===== config.mk =====
export PLATFORM = ihp-sg13g2
export DESIGN_NAME = sema_arbiter
export DESIGN_NICKNAME = d
export VERILOG_FILES = /design/src/rtl/sema_arb_pkg.sv /design/src/rtl/sema_rr_arbiter.sv /design/src/rtl/sema_arbiter.sv
export SDC_FILE = /design/constraint.sdc
export NUM_CORES = 1
export LEC_CHECK = 0
export BUFFER_PORTS_ARGS = -buffer_cell sg13g2_buf_2
export CAP_MARGIN = 20
export CORE_UTILIZATION = 40
export DETAILED_ROUTE_END_ITERATION = 8
export PLACE_DENSITY = 0.75
export SLEW_MARGIN = 40
export SYNTH_ARGS = -nofsm -noshare
export SYNTH_HDL_FRONTEND = slang
export SYNTH_SLANG_ARGS = --single-unit

===== constraint.sdc =====
create_clock -name clk_i -period 4.7 [get_ports clk_i]
set_clock_uncertainty 0.1 [all_clocks]
set_input_delay 0.94 -clock clk_i [delete_from_list [all_inputs] [get_ports clk_i]]
set_output_delay 0.94 -clock clk_i [all_outputs]
set_load 0.01 [all_outputs]

===== src/rtl/sema_arb_pkg.sv =====
// Shared types and bus-address helper for the semaphore arbiter.
package sema_arb_pkg;

    typedef enum logic [1:0] {
        OP_TAKE = 2'b00,
        OP_GIVE = 2'b01,
        OP_PEEK = 2'b10,
        OP_SET  = 2'b11
    } op_t;

    typedef enum logic [2:0] {
        S_IDLE,
        S_ACC,
        S_PEEK,
        S_PGAP,
        S_DEC,
        S_RESP
    } state_t;

    localparam int unsigned ADR_W = 13;

    // abs=1 addresses the raw count; abs=0 applies amt as a relative inc (write) / dec (read).
    function automatic logic [ADR_W-1:0] mk_adr(input logic abs_mode,
                                                input logic [7:0] sem,
                                                input logic [3:0] amt);
        return {abs_mode, sem, amt};
    endfunction

endpackage


===== src/rtl/sema_rr_arbiter.sv =====
// Round-robin arbiter: search begins at ptr_i and wraps; one-hot grant plus index.
module sema_rr_arbiter #(
    parameter int unsigned NREQ = 4,
    localparam int unsigned IW  = $clog2(NREQ)
) (
    input  logic [NREQ-1:0] req_i,
    input  logic [IW-1:0]   ptr_i,
    output logic [NREQ-1:0] gnt_o,
    output logic [IW-1:0]   idx_o,
    output logic            valid_o
);

    always_comb begin
        logic          found;
        logic [IW:0]   j;
        gnt_o   = '0;
        idx_o   = '0;
        valid_o = 1'b0;
        found   = 1'b0;
        j       = '0;
        for (int unsigned i = 0; i < NREQ; i++) begin
            j = {1'b0, ptr_i} + (IW+1)'(i);
            if (j >= (IW+1)'(NREQ)) begin
                j = j - (IW+1)'(NREQ);
            end
            if (!found && req_i[j[IW-1:0]]) begin
                found            = 1'b1;
                valid_o          = 1'b1;
                gnt_o[j[IW-1:0]] = 1'b1;
                idx_o            = j[IW-1:0];
            end
        end
    end

endmodule


===== src/rtl/sema_arbiter.sv =====
// Serialises TAKE/GIVE/PEEK/SET from NREQ requesters onto the semaphore slave bus.
// Define SEMA_ARB_TIMEOUT_EN to make a TAKE give up (ok_o=0) after MAX_RETRY failed attempts.
module sema_arbiter
    import sema_arb_pkg::*;
#(
    parameter int unsigned NREQ      = 4,
    parameter int unsigned MAX_RETRY = 255
) (
    input  logic              clk_i,
    input  logic              rst_ni,
    input  logic [NREQ-1:0]   req_i,
    input  logic [2*NREQ-1:0] op_i,
    input  logic [8*NREQ-1:0] sem_i,
    input  logic [4*NREQ-1:0] amt_i,
    input  logic [8*NREQ-1:0] wdat_i,
    output logic [NREQ-1:0]   done_o,
    output logic              ok_o,
    output logic [7:0]        rdat_o,
    output logic              m_cyc_o,
    output logic              m_stb_o,
    output logic              m_we_o,
    output logic [12:0]       m_adr_o,
    output logic [7:0]        m_dat_o,
    input  logic              m_ack_i,
    input  logic [7:0]        m_dat_i
);

    localparam int unsigned IW   = $clog2(NREQ);
    localparam logic [7:0]  RMAX = 8'(MAX_RETRY);

    state_t      state_q, state_d;
    logic [IW-1:0] ptr_q, ptr_d;
    logic [IW-1:0] idx_q, idx_d;
    op_t         op_q, op_d;
    logic [7:0]  sem_q, sem_d;
    logic [3:0]  amt_q, amt_d;
    logic [7:0]  cnt_q, cnt_d;
    logic        ok_q, ok_d;
    logic        stb_q, stb_d;
    logic        we_q, we_d;
    logic [12:0] adr_q, adr_d;
    logic [7:0]  dat_q, dat_d;
    logic [7:0]  retry_q [NREQ];
    logic [7:0]  retry_d [NREQ];

    logic [NREQ-1:0] arb_gnt;
    logic [IW-1:0]   arb_idx;
    logic            arb_vld;
    op_t             sel_op;
    logic [7:0]      sel_sem;
    logic [3:0]      sel_amt;
    logic [7:0]      sel_wdat;

    sema_rr_arbiter #(.NREQ(NREQ)) u_rr (
        .req_i   (req_i),
        .ptr_i   (ptr_q),
        .gnt_o   (arb_gnt),
        .idx_o   (arb_idx),
        .valid_o (arb_vld)
    );

    assign sel_op   = op_t'(op_i[2*arb_idx +: 2]);
    assign sel_sem  = sem_i[8*arb_idx +: 8];
    assign sel_amt  = amt_i[4*arb_idx +: 4];
    assign sel_wdat = wdat_i[8*arb_idx +: 8];

    always_comb begin
        state_d = state_q;
        ptr_d   = ptr_q;
        idx_d   = idx_q;
        op_d    = op_q;
        sem_d   = sem_q;
        amt_d   = amt_q;
        cnt_d   = cnt_q;
        ok_d    = ok_q;
        stb_d   = stb_q;
        we_d    = we_q;
        adr_d   = adr_q;
        dat_d   = dat_q;
        retry_d = retry_q;
        unique case (state_q)
            S_IDLE: begin
                if (arb_vld && (arb_gnt != '0)) begin
                    idx_d = arb_idx;
                    ptr_d = (arb_idx == IW'(NREQ-1)) ? '0 : arb_idx + 1'b1;
                    op_d  = sel_op;
                    sem_d = sel_sem;
                    amt_d = sel_amt;
                    cnt_d = '0;
                    ok_d  = 1'b1;
                    stb_d = 1'b1;
                    dat_d = '0;
                    unique case (sel_op)
                        OP_TAKE: begin
                            state_d = S_PEEK;
                            we_d    = 1'b0;
                            adr_d   = mk_adr(1'b1, sel_sem, 4'd0);
                        end
                        OP_GIVE: begin
                            state_d = S_ACC;
                            we_d    = 1'b1;
                            adr_d   = mk_adr(1'b0, sel_sem, sel_amt);
                        end
                        OP_PEEK: begin
                            state_d = S_ACC;
                            we_d    = 1'b0;
                            adr_d   = mk_adr(1'b1, sel_sem, 4'd0);
                        end
                        OP_SET: begin
                            state_d = S_ACC;
                            we_d    = 1'b1;
                            adr_d   = mk_adr(1'b1, sel_sem, 4'd0);
                            dat_d   = sel_wdat;
                        end
                    endcase
                end
            end
            S_ACC: begin
                if (m_ack_i) begin
                    state_d = S_RESP;
                    cnt_d   = (op_q == OP_PEEK) ? m_dat_i : '0;
                    stb_d   = 1'b0;
                    we_d    = 1'b0;
                    adr_d   = '0;
                    dat_d   = '0;
                end
            end
            S_PEEK: begin
                if (m_ack_i) begin
                    state_d = S_PGAP;
                    cnt_d   = m_dat_i;
                    stb_d   = 1'b0;
                    adr_d   = '0;
                end
            end
            S_PGAP: begin
                // Strobe is low this cycle, giving the edge-triggered slave its gap before DEC.
                if (cnt_q >= {4'd0, amt_q}) begin
                    if (amt_q == 4'd0) begin
                        state_d = S_RESP;
                    end else begin
                        state_d = S_DEC;
                        stb_d   = 1'b1;
                        we_d    = 1'b0;
                        adr_d   = mk_adr(1'b0, sem_q, amt_q);
                    end
                end else begin
                    state_d = S_IDLE;
                    if (retry_q[idx_q] != RMAX) begin
                        retry_d[idx_q] = retry_q[idx_q] + 8'd1;
                    end
`ifdef SEMA_ARB_TIMEOUT_EN
                    if (retry_q[idx_q] == RMAX) begin
                        state_d = S_RESP;
                        ok_d    = 1'b0;
                    end
`endif
                end
            end
            S_DEC: begin
                if (m_ack_i) begin
                    state_d = S_RESP;
                    stb_d   = 1'b0;
                    adr_d   = '0;
                end
            end
            S_RESP: begin
                state_d        = S_IDLE;
                retry_d[idx_q] = '0;
            end
            default: state_d = S_IDLE;
        endcase
    end

    always_ff @(posedge clk_i or negedge rst_ni) begin
        if (!rst_ni) begin
            state_q <= S_IDLE;
            ptr_q   <= '0;
            idx_q   <= '0;
            op_q    <= OP_TAKE;
            sem_q   <= '0;
            amt_q   <= '0;
            cnt_q   <= '0;
            ok_q    <= 1'b0;
            stb_q   <= 1'b0;
            we_q    <= 1'b0;
            adr_q   <= '0;
            dat_q   <= '0;
            retry_q <= '{default: '0};
        end else begin
            state_q <= state_d;
            ptr_q   <= ptr_d;
            idx_q   <= idx_d;
            op_q    <= op_d;
            sem_q   <= sem_d;
            amt_q   <= amt_d;
            cnt_q   <= cnt_d;
            ok_q    <= ok_d;
            stb_q   <= stb_d;
            we_q    <= we_d;
            adr_q   <= adr_d;
            dat_q   <= dat_d;
            retry_q <= retry_d;
        end
    end

    always_comb begin
        done_o = '0;
        if (state_q == S_RESP) begin
            done_o[idx_q] = 1'b1;
        end
    end

    assign ok_o    = (state_q == S_RESP) && ok_q;
    assign rdat_o  = (state_q == S_RESP) ? cnt_q : '0;
    assign m_cyc_o = stb_q;
    assign m_stb_o = stb_q;
    assign m_we_o  = we_q;
    assign m_adr_o = adr_q;
    assign m_dat_o = dat_q;

endmodule


==> results of run 1 <==
## layer usage
layer | routed length, um | track usage | vias up
Metal1 | - | - | 1600
Metal2 | 7730 | 0.190 | 1348
Metal3 | 6140 | 0.119 | 65
Metal4 | 295 | 0 | 8
Metal5 | 9 | 0 | -
## worst register-to-register path, delay by kind of cell, from the launching register on
| kind | cells | stage delay, ns |
|---|---|---|
| compound gates | 4 | 0.63 |
| buf+inv | 2 | 0.66 |
| flops | 1 | 0.27 |
| mux | 1 | 0.32 |
| simple gates | 2 | 0.22 |
## cells in the mapped netlist (all sizes together), types with 2 or more instances
library cell  instances  share of area
dfrbpq               53           0.43
o21ai                44          0.067
nand2                31          0.038
inv                  30          0.027
mux4                 22           0.14
a21o                 20          0.042
buf                  20          0.040
nor2                 20          0.024
nand2b               17          0.026
and2                 16          0.024
nand3                14          0.021
mux2                 10          0.030
nor2b                10          0.016
a22oi                 9          0.016
a21oi                 8          0.012
nor3                  5         0.0088
a221oi                4         0.0097
and3                  3         0.0064
nor4                  3         0.0054
or4                   2         0.0048
## cell type report
cell class	instances	area [um^2]	share of cell area
Multi-Input combinational cell	242	2990	0.407
Timing Repair Buffer	167	1460	0.199
Clock inverter	3	16.3	0.00222
Clock buffer	9	131	0.0177
Inverter	30	163	0.0222
Sequential cell	53	2600	0.353
## worst max path at each step
stage	slack [ns]	from	end	cells past startpoint
floorplan	2.52	req_i[2]	m_dat_o[0]$_DFFE_PN0P_	9
global placement	1.72	req_i[3]	m_adr_o[4]$_DFFE_PN0P_	10
detailed placement	1.62	req_i[3]	m_adr_o[10]$_DFFE_PN0P_	10
CTS	1.88	req_i[3]	m_adr_o[10]$_DFFE_PN0P_	10
global route	1.74	req_i[3]	m_adr_o[9]$_DFFE_PN0P_	10
finish	1.87	req_i[3]	m_adr_o[10]$_DFFE_PN0P_	10
## sequential cells by signal, indices dropped and copies added (netlist names), 3 cells and up
name and cells:
m_adr_o 13, state_q 3, m_dat_o 8, amt_q 4, cnt_q 8, sem_q 8
## kinds of logic (layout without fill, tap and decap cells)
| kind of cell | Yosys count | after routing | share of synthesized area |
|---|---|---|---|
| compound gates | 85 | 85 | 0.147 |
| xor+xnor | 1 | 1 | 0.00242 |
| buf+inv | 50 | 209 | 0.0672 |
| flops | 53 | 53 | 0.433 |
| mux | 32 | 32 | 0.170 |
| simple gates | 124 | 124 | 0.180 |
## stage by stage
step	instance area [um^2]	worst slack, ns	power, W
after global routing	7360	1.74	0.00213
final	7360	1.87	0.00200
after floorplan	5990	2.52	0.00160
after CTS	7360	1.88	0.00201
after detailed placement	7220	1.62	0.00184
after global placement	7220	1.72	0.00181
## power by group
part           switching [W]  internal [W]  total [W]
Clock               0.000100     0.0000727   0.000173
Sequential         0.0000769      0.000899   0.000975
Combinational       0.000424      0.000426   0.000850
==> impl_metrics.json, run 1 <==
{
  "outcome": "finished clean",
  "numPlacedInstances": 492,
  "pin_count": 140,
  "nets": 606,
  "cts_max_level": 3,
  "worstSetupPathType": "in2reg",
  "fillCellCount": 881,
  "grt_pass1_vias": 3171,
  "gp_congestion": 0.570,
  "stdcell_count": 504,
  "cts_tree": "built",
  "syn_inst": 345,
  "r2r_cells": 9,
  "track_usage": 0.0754,
  "grt_overflow_total": 0,
  "die_y_um": 157,
  "crit_buf_inv": 4,
  "fp-row-count": 32,
  "hold_class": "reg2reg",
  "drt_iter0_drc": 107,
  "wirelength_mm": 14.2,
  "numCtsBuffers": 9,
  "drive_gt1_frac": 0.300,
  "finalCritPeriodShare": 0.602,
  "drc_errors": 0,
  "grt_max_degree": 9,
  "path_cells": "buf_2, buf_1, o21ai_1, a221oi_1, buf_1, buf_1, mux4_1, nand2_1, o21ai_1, a21o_1",
  "syn_area_per_cell_um2": 17.4,
  "rr_startpoint": "ptr_q[0]$_DFFE_PN0P_",
  "vias": 3021,
  "crit-reg2reg-capture": "m_adr_o[10]$_DFFE_PN0P_",
  "min_period_ns": 2.83,
  "reg2reg_slack_ns": 2.39,
  "yosysWarnings": 1,
  "fp.dieW_um": 157,
  "crit_path_max_incr_delay_ns": 0.41,
  "crit_required_ns": 4.72,
  "clk_path_buf_depth": 2,
  "wire_per_inst_um": 28.1,
  "ant_nets": 0,
  "worstSetupEndpointType": "flip-flop",
  "syn_nets": 448,
  "p_leak_nw": 499,
  "vias_per_cell": 5.99,
  "ys.flop_type": "dfrbpq_1",
  "n_tap_cell": 0,
  "layout_commonest_cell": "buf_2",
  "area_growth_pct": 22.9,
  "path_clk_slew_ns": 0.05,
  "drv_fanout": 0,
  "cts_num_sinks": 53,
  "final_cell_mix": "139 x buf_2, 53 x dfrbpq_1, 44 x o21ai_1, 33 x inv_1, 31 x nand2_1",
  "setup_viol": 0,
  "ys_ff_latch": 53,
  "hold_path_startpoint": "ok_q$_DFFE_PN0P_",
  "cts-root-buf": "buf_4",
  "cp_max_fo": 7,
  "dpl.hpwl_mm": 11.7,
  "core_area_um2": 14700,
  "antenna_found_initial": 0,
  "cp_common_cell": "buf_1",
  "die-area_um2": 24800,
  "final_max_slew_viol_count": 0,
  "drtPass1Iterations": 7,
  "cp_slowest_cell": "a221oi_1",
  "hold_viol_final": 0,
  "worst_pin_slew_ns": 0.486,
  "whs_endpoint": "ok_q$_DFFE_PN0P_",
  "syn-cell-area_um2": 5990,
  "yosysSeqAreaShare": 0.433,
  "hold_depth": 1,
  "cap_violations": 0,
  "cts_setup_buffers": 0,
  "final_core_util": 0.499,
  "peakVddDrop_mv": 4.48,
  "critPathTopFamily": "buffers and inverters",
  "crit_path_start_kind": "primary input",
  "synth_cell_types": 30,
  "clock_latency_ns": 0.23,
  "start_util": 0.406,
  "cts_resized": 0,
  "slew_headroom": 0.806,
  "arrival_ns": 2.85,
  "port_buffers": 139,
  "hold_ws_ns": 0.198,
  "antennaDiodeCount": 0,
  "rsz0062_at_grt": "false",
  "grt_pass1_wl_mm": 21.3,
  "ctsHoldBuffers": 0,
  "power_density_nw_per_um2": 271,
  "setup_tns_ns": 0,
  "fmax_ghz": 0.353
}
(Power assumes the default switching activity.)
==> run 2, diff against run 1 <==
--- a/config.mk
+++ b/config.mk
@@ -5,11 +5,12 @@
 export SDC_FILE = /design/constraint.sdc
 export NUM_CORES = 1
 export LEC_CHECK = 0
+export ABC_AREA = 1
 export BUFFER_PORTS_ARGS = -buffer_cell sg13g2_buf_2
 export CAP_MARGIN = 20
 export CORE_UTILIZATION = 40
 export DETAILED_ROUTE_END_ITERATION = 8
-export PLACE_DENSITY = 0.75
+export PLACE_DENSITY = 0.74
 export SLEW_MARGIN = 40
 export SYNTH_ARGS = -nofsm -noshare
 export SYNTH_HDL_FRONTEND = slang
==> constraint.sdc (replaced) <==
create_clock -name clk_i -period 2.8 [get_ports clk_i]
set_clock_uncertainty 0.1 [all_clocks]
set_input_delay 0.56 -clock clk_i [delete_from_list [all_inputs] [get_ports clk_i]]
set_output_delay 0.56 -clock clk_i [all_outputs]
set_load 0.01 [all_outputs]
==> run 2 against run 1 <==
  * Routed wire length up 11%
  * Synthesized cell count up 49%
  * Cell count up 34%
  * First-iteration DRC count up 60%
  * Sequential share of layout area down 2.1 points
==> impl_metrics.json, run 2 <==
{
  "ys.flop_type": "dfrbpq_1",
  "final_cell_mix": "139 x buf_2, 82 x nand2_1, 66 x nand3_1, 62 x inv_1, 55 x o21ai_1",
  "drive_gt1_frac": 0.246,
  "drtPass1Iterations": 4,
  "n_tap_cell": 0,
  "worstSetupPathType": "reg2reg",
  "crit_path_start_kind": "flip-flop",
  "ys_top_cells_by_count": "82 x nand2_1, 66 x nand3_1, 59 x inv_1",
  "yosysMostFrequentCell": "nand2_1",
  "fp.dieW_um": 162,
  "synth_cell_types": 27,
  "area_growth_pct": 21.0,
  "worst_pin_slew_ns": 0.513,
  "grt_overflow_total": 0,
  "syn-cell-area_um2": 6470,
  "min_period_ns": 2.22,
  "setup_viol": 0,
  "hold_viol_final": 0,
  "syn_area_per_cell_um2": 12.6,
  "clock_latency_ns": 0.24,
  "final_max_slew_viol_count": 0,
  "cap_violations": 0,
  "clk_path_buf_depth": 2,
  "drc_errors": 0,
  "arrival_ns": 2.22,
  "path_cells": "buf_1, nand2_1, nand2_2, nor2_1, nor2_1, nand2_1, nand3_1, nand2_2, inv_2, buf_1, buf_1, a21oi_1, o21ai_1, nand3_1, o21ai_1",
  "nets": 777,
  "dpl.hpwl_mm": 13.2,
  "yosysSeqAreaShare": 0.401,
  "drv_fanout": 0,
  "core_area_um2": 15800,
  "die_y_um": 162,
  "cts_max_level": 3,
  "path_clk_slew_ns": 0.05,
  "ctsHoldBuffers": 0,
  "wire_per_inst_um": 23.3,
  "cts_setup_buffers": 0,
  "yosysWarnings": 1,
  "cts_tree": "built",
  "die-area_um2": 26300,
  "cts_resized": 0,
  "port_buffers": 139,
  "worstSetupEndpointType": "flip-flop",
  "rsz0062_at_grt": "false",
  "cts-root-buf": "buf_4",
  "largest_reg_flops": 13,
  "grt_max_degree": 9,
  "cp_slowest_cell": "dfrbpq_1",
  "fmax_ghz": 0.450,
  "hold_class": "reg2reg",
  "cts_num_sinks": 53,
  "antennaDiodeCount": 0,
  "ys_top_cells_by_area": "dfrbpq_1 40%, nand3_1 9.2%, nand2_1 9.2%",
  "layout_commonest_cell": "buf_2",
  "vias_per_cell": 5.59,
  "crit_required_ns": 2.80,
  "crit_path_max_incr_delay_ns": 0.21,
  "synth_top_cell_by_area": "dfrbpq_1",
  "grt_pass1_vias": 3874,
  "vias": 3775,
  "cp_max_fo": 8,
  "finalCritPeriodShare": 0.794,
  "setup_tns_ns": 0,
  "numCtsBuffers": 9,
  "fp-row-count": 33,
  "gp_congestion": 0.568,
  "ant_nets": 0,
  "cp_common_cell": "buf_1",
  "antenna_found_initial": 0,
  "drt_iter0_drc": 171,
  "pin_count": 140,
  "syn_inst": 513,
  "syn_nets": 616,
  "grt_pass1_wl_mm": 24.4,
  "start_util": 0.410,
  "ys_ff_latch": 53,
  "slew_headroom": 0.795,
  "track_usage": 0.0802,
  "yosysTopAreaCellShare": 0.401,
  "wirelength_mm": 15.7,
  "outcome": "finished clean"
}
==> run 2: cell types whose count changed after synthesis, sizes merged, moves of 17 or more <==
| cell | delta |
|---|---|
| nand2 | +59 |
| nand3 | +52 |
| a21oi | +40 |
| inv | +32 |
| nor2 | +29 |
| mux4 | -22 |
| nand2b | +17 |
==> run 2: layer usage <==
| metal | GRT usage | wire, um |
|---|---|---|
| Metal5 | 0 | 0 |
| Metal2 | 0.202 | 8370 |
| Metal4 | 0 | 389 |
| Metal3 | 0.128 | 6970 |
==> run 2: through the flow <==
| stage | cells | hold WS, ns | area (um^2) | utilization | worst slack [ns] |
|---|---|---|---|---|---|
| finish | 675 | 0.194 | 7830 | 0.495 | 0.576 |
| global route | 675 | 0.212 | 7830 | 0.495 | 0.281 |
| CTS | 675 | 0.200 | 7830 | 0.495 | 0.589 |
| detailed placement | 663 | 0.185 | 7680 | 0.486 | 0.413 |
| global placement | 663 | 0.180 | 7680 | 0.486 | 0.506 |
| floorplan | 513 | 0.166 | 6470 | - | 0.951 |
==> run 2: area by class of cell <==
class	count	area, um^2
multi-input cells	367	3180
fillers	989	7980
clock buffers	9	131
repair buffers	181	1570
flip-flops and latches	53	2600
clock inverters	3	16.3
inverters	62	347
==> run 2: worst paths after layout <==
path / start / end / slack [ns] / cells after the start
max in group asynchronous: rst_ni / m_adr_o[4]$_DFFE_PN0P_ / 1.48 / 4
setup / recovery: ptr_q[0]$_DFFE_PN0P_ / sem_q[2]$_DFFE_PN0P_ / 0.58 / 15
hold / removal: ok_q$_DFFE_PN0P_ / ok_q$_DFFE_PN0P_ / 0.19 / 2
min in group asynchronous: rst_ni / ptr_q[1]$_DFFE_PN0P_ / 0.46 / 1
hold reg to reg: ok_q$_DFFE_PN0P_ / ok_q$_DFFE_PN0P_ / 0.19 / 2
setup reg to reg: ptr_q[0]$_DFFE_PN0P_ / sem_q[2]$_DFFE_PN0P_ / 0.58 / 15
==> run 2: logic make-up (layout without fill, tap and decap cells) <==
| logic type | after synthesis | after routing | synth area share |
|---|---|---|---|
| flops | 53 | 53 | 0.401 |
| buf+inv | 93 | 255 | 0.108 |
| compound gates | 111 | 111 | 0.159 |
| xor+xnor | 2 | 2 | 0.00448 |
| simple gates | 254 | 254 | 0.327 |
==> run 2: critical path: cells and delay by family, from the launching register on <==
| kind | cells | cell delay (ns) |
|---|---|---|
| AND/OR/NAND/NOR | 8 | 0.87 |
| buffers and inverters | 4 | 0.68 |
| flip-flops | 1 | 0.21 |
| AO/OA/AOI/OAI | 3 | 0.23 |
Power of run 2 is left out: the tool's default activity adds up to more than one toggle a clock period on the data nets, which glitch-free logic cannot reach.
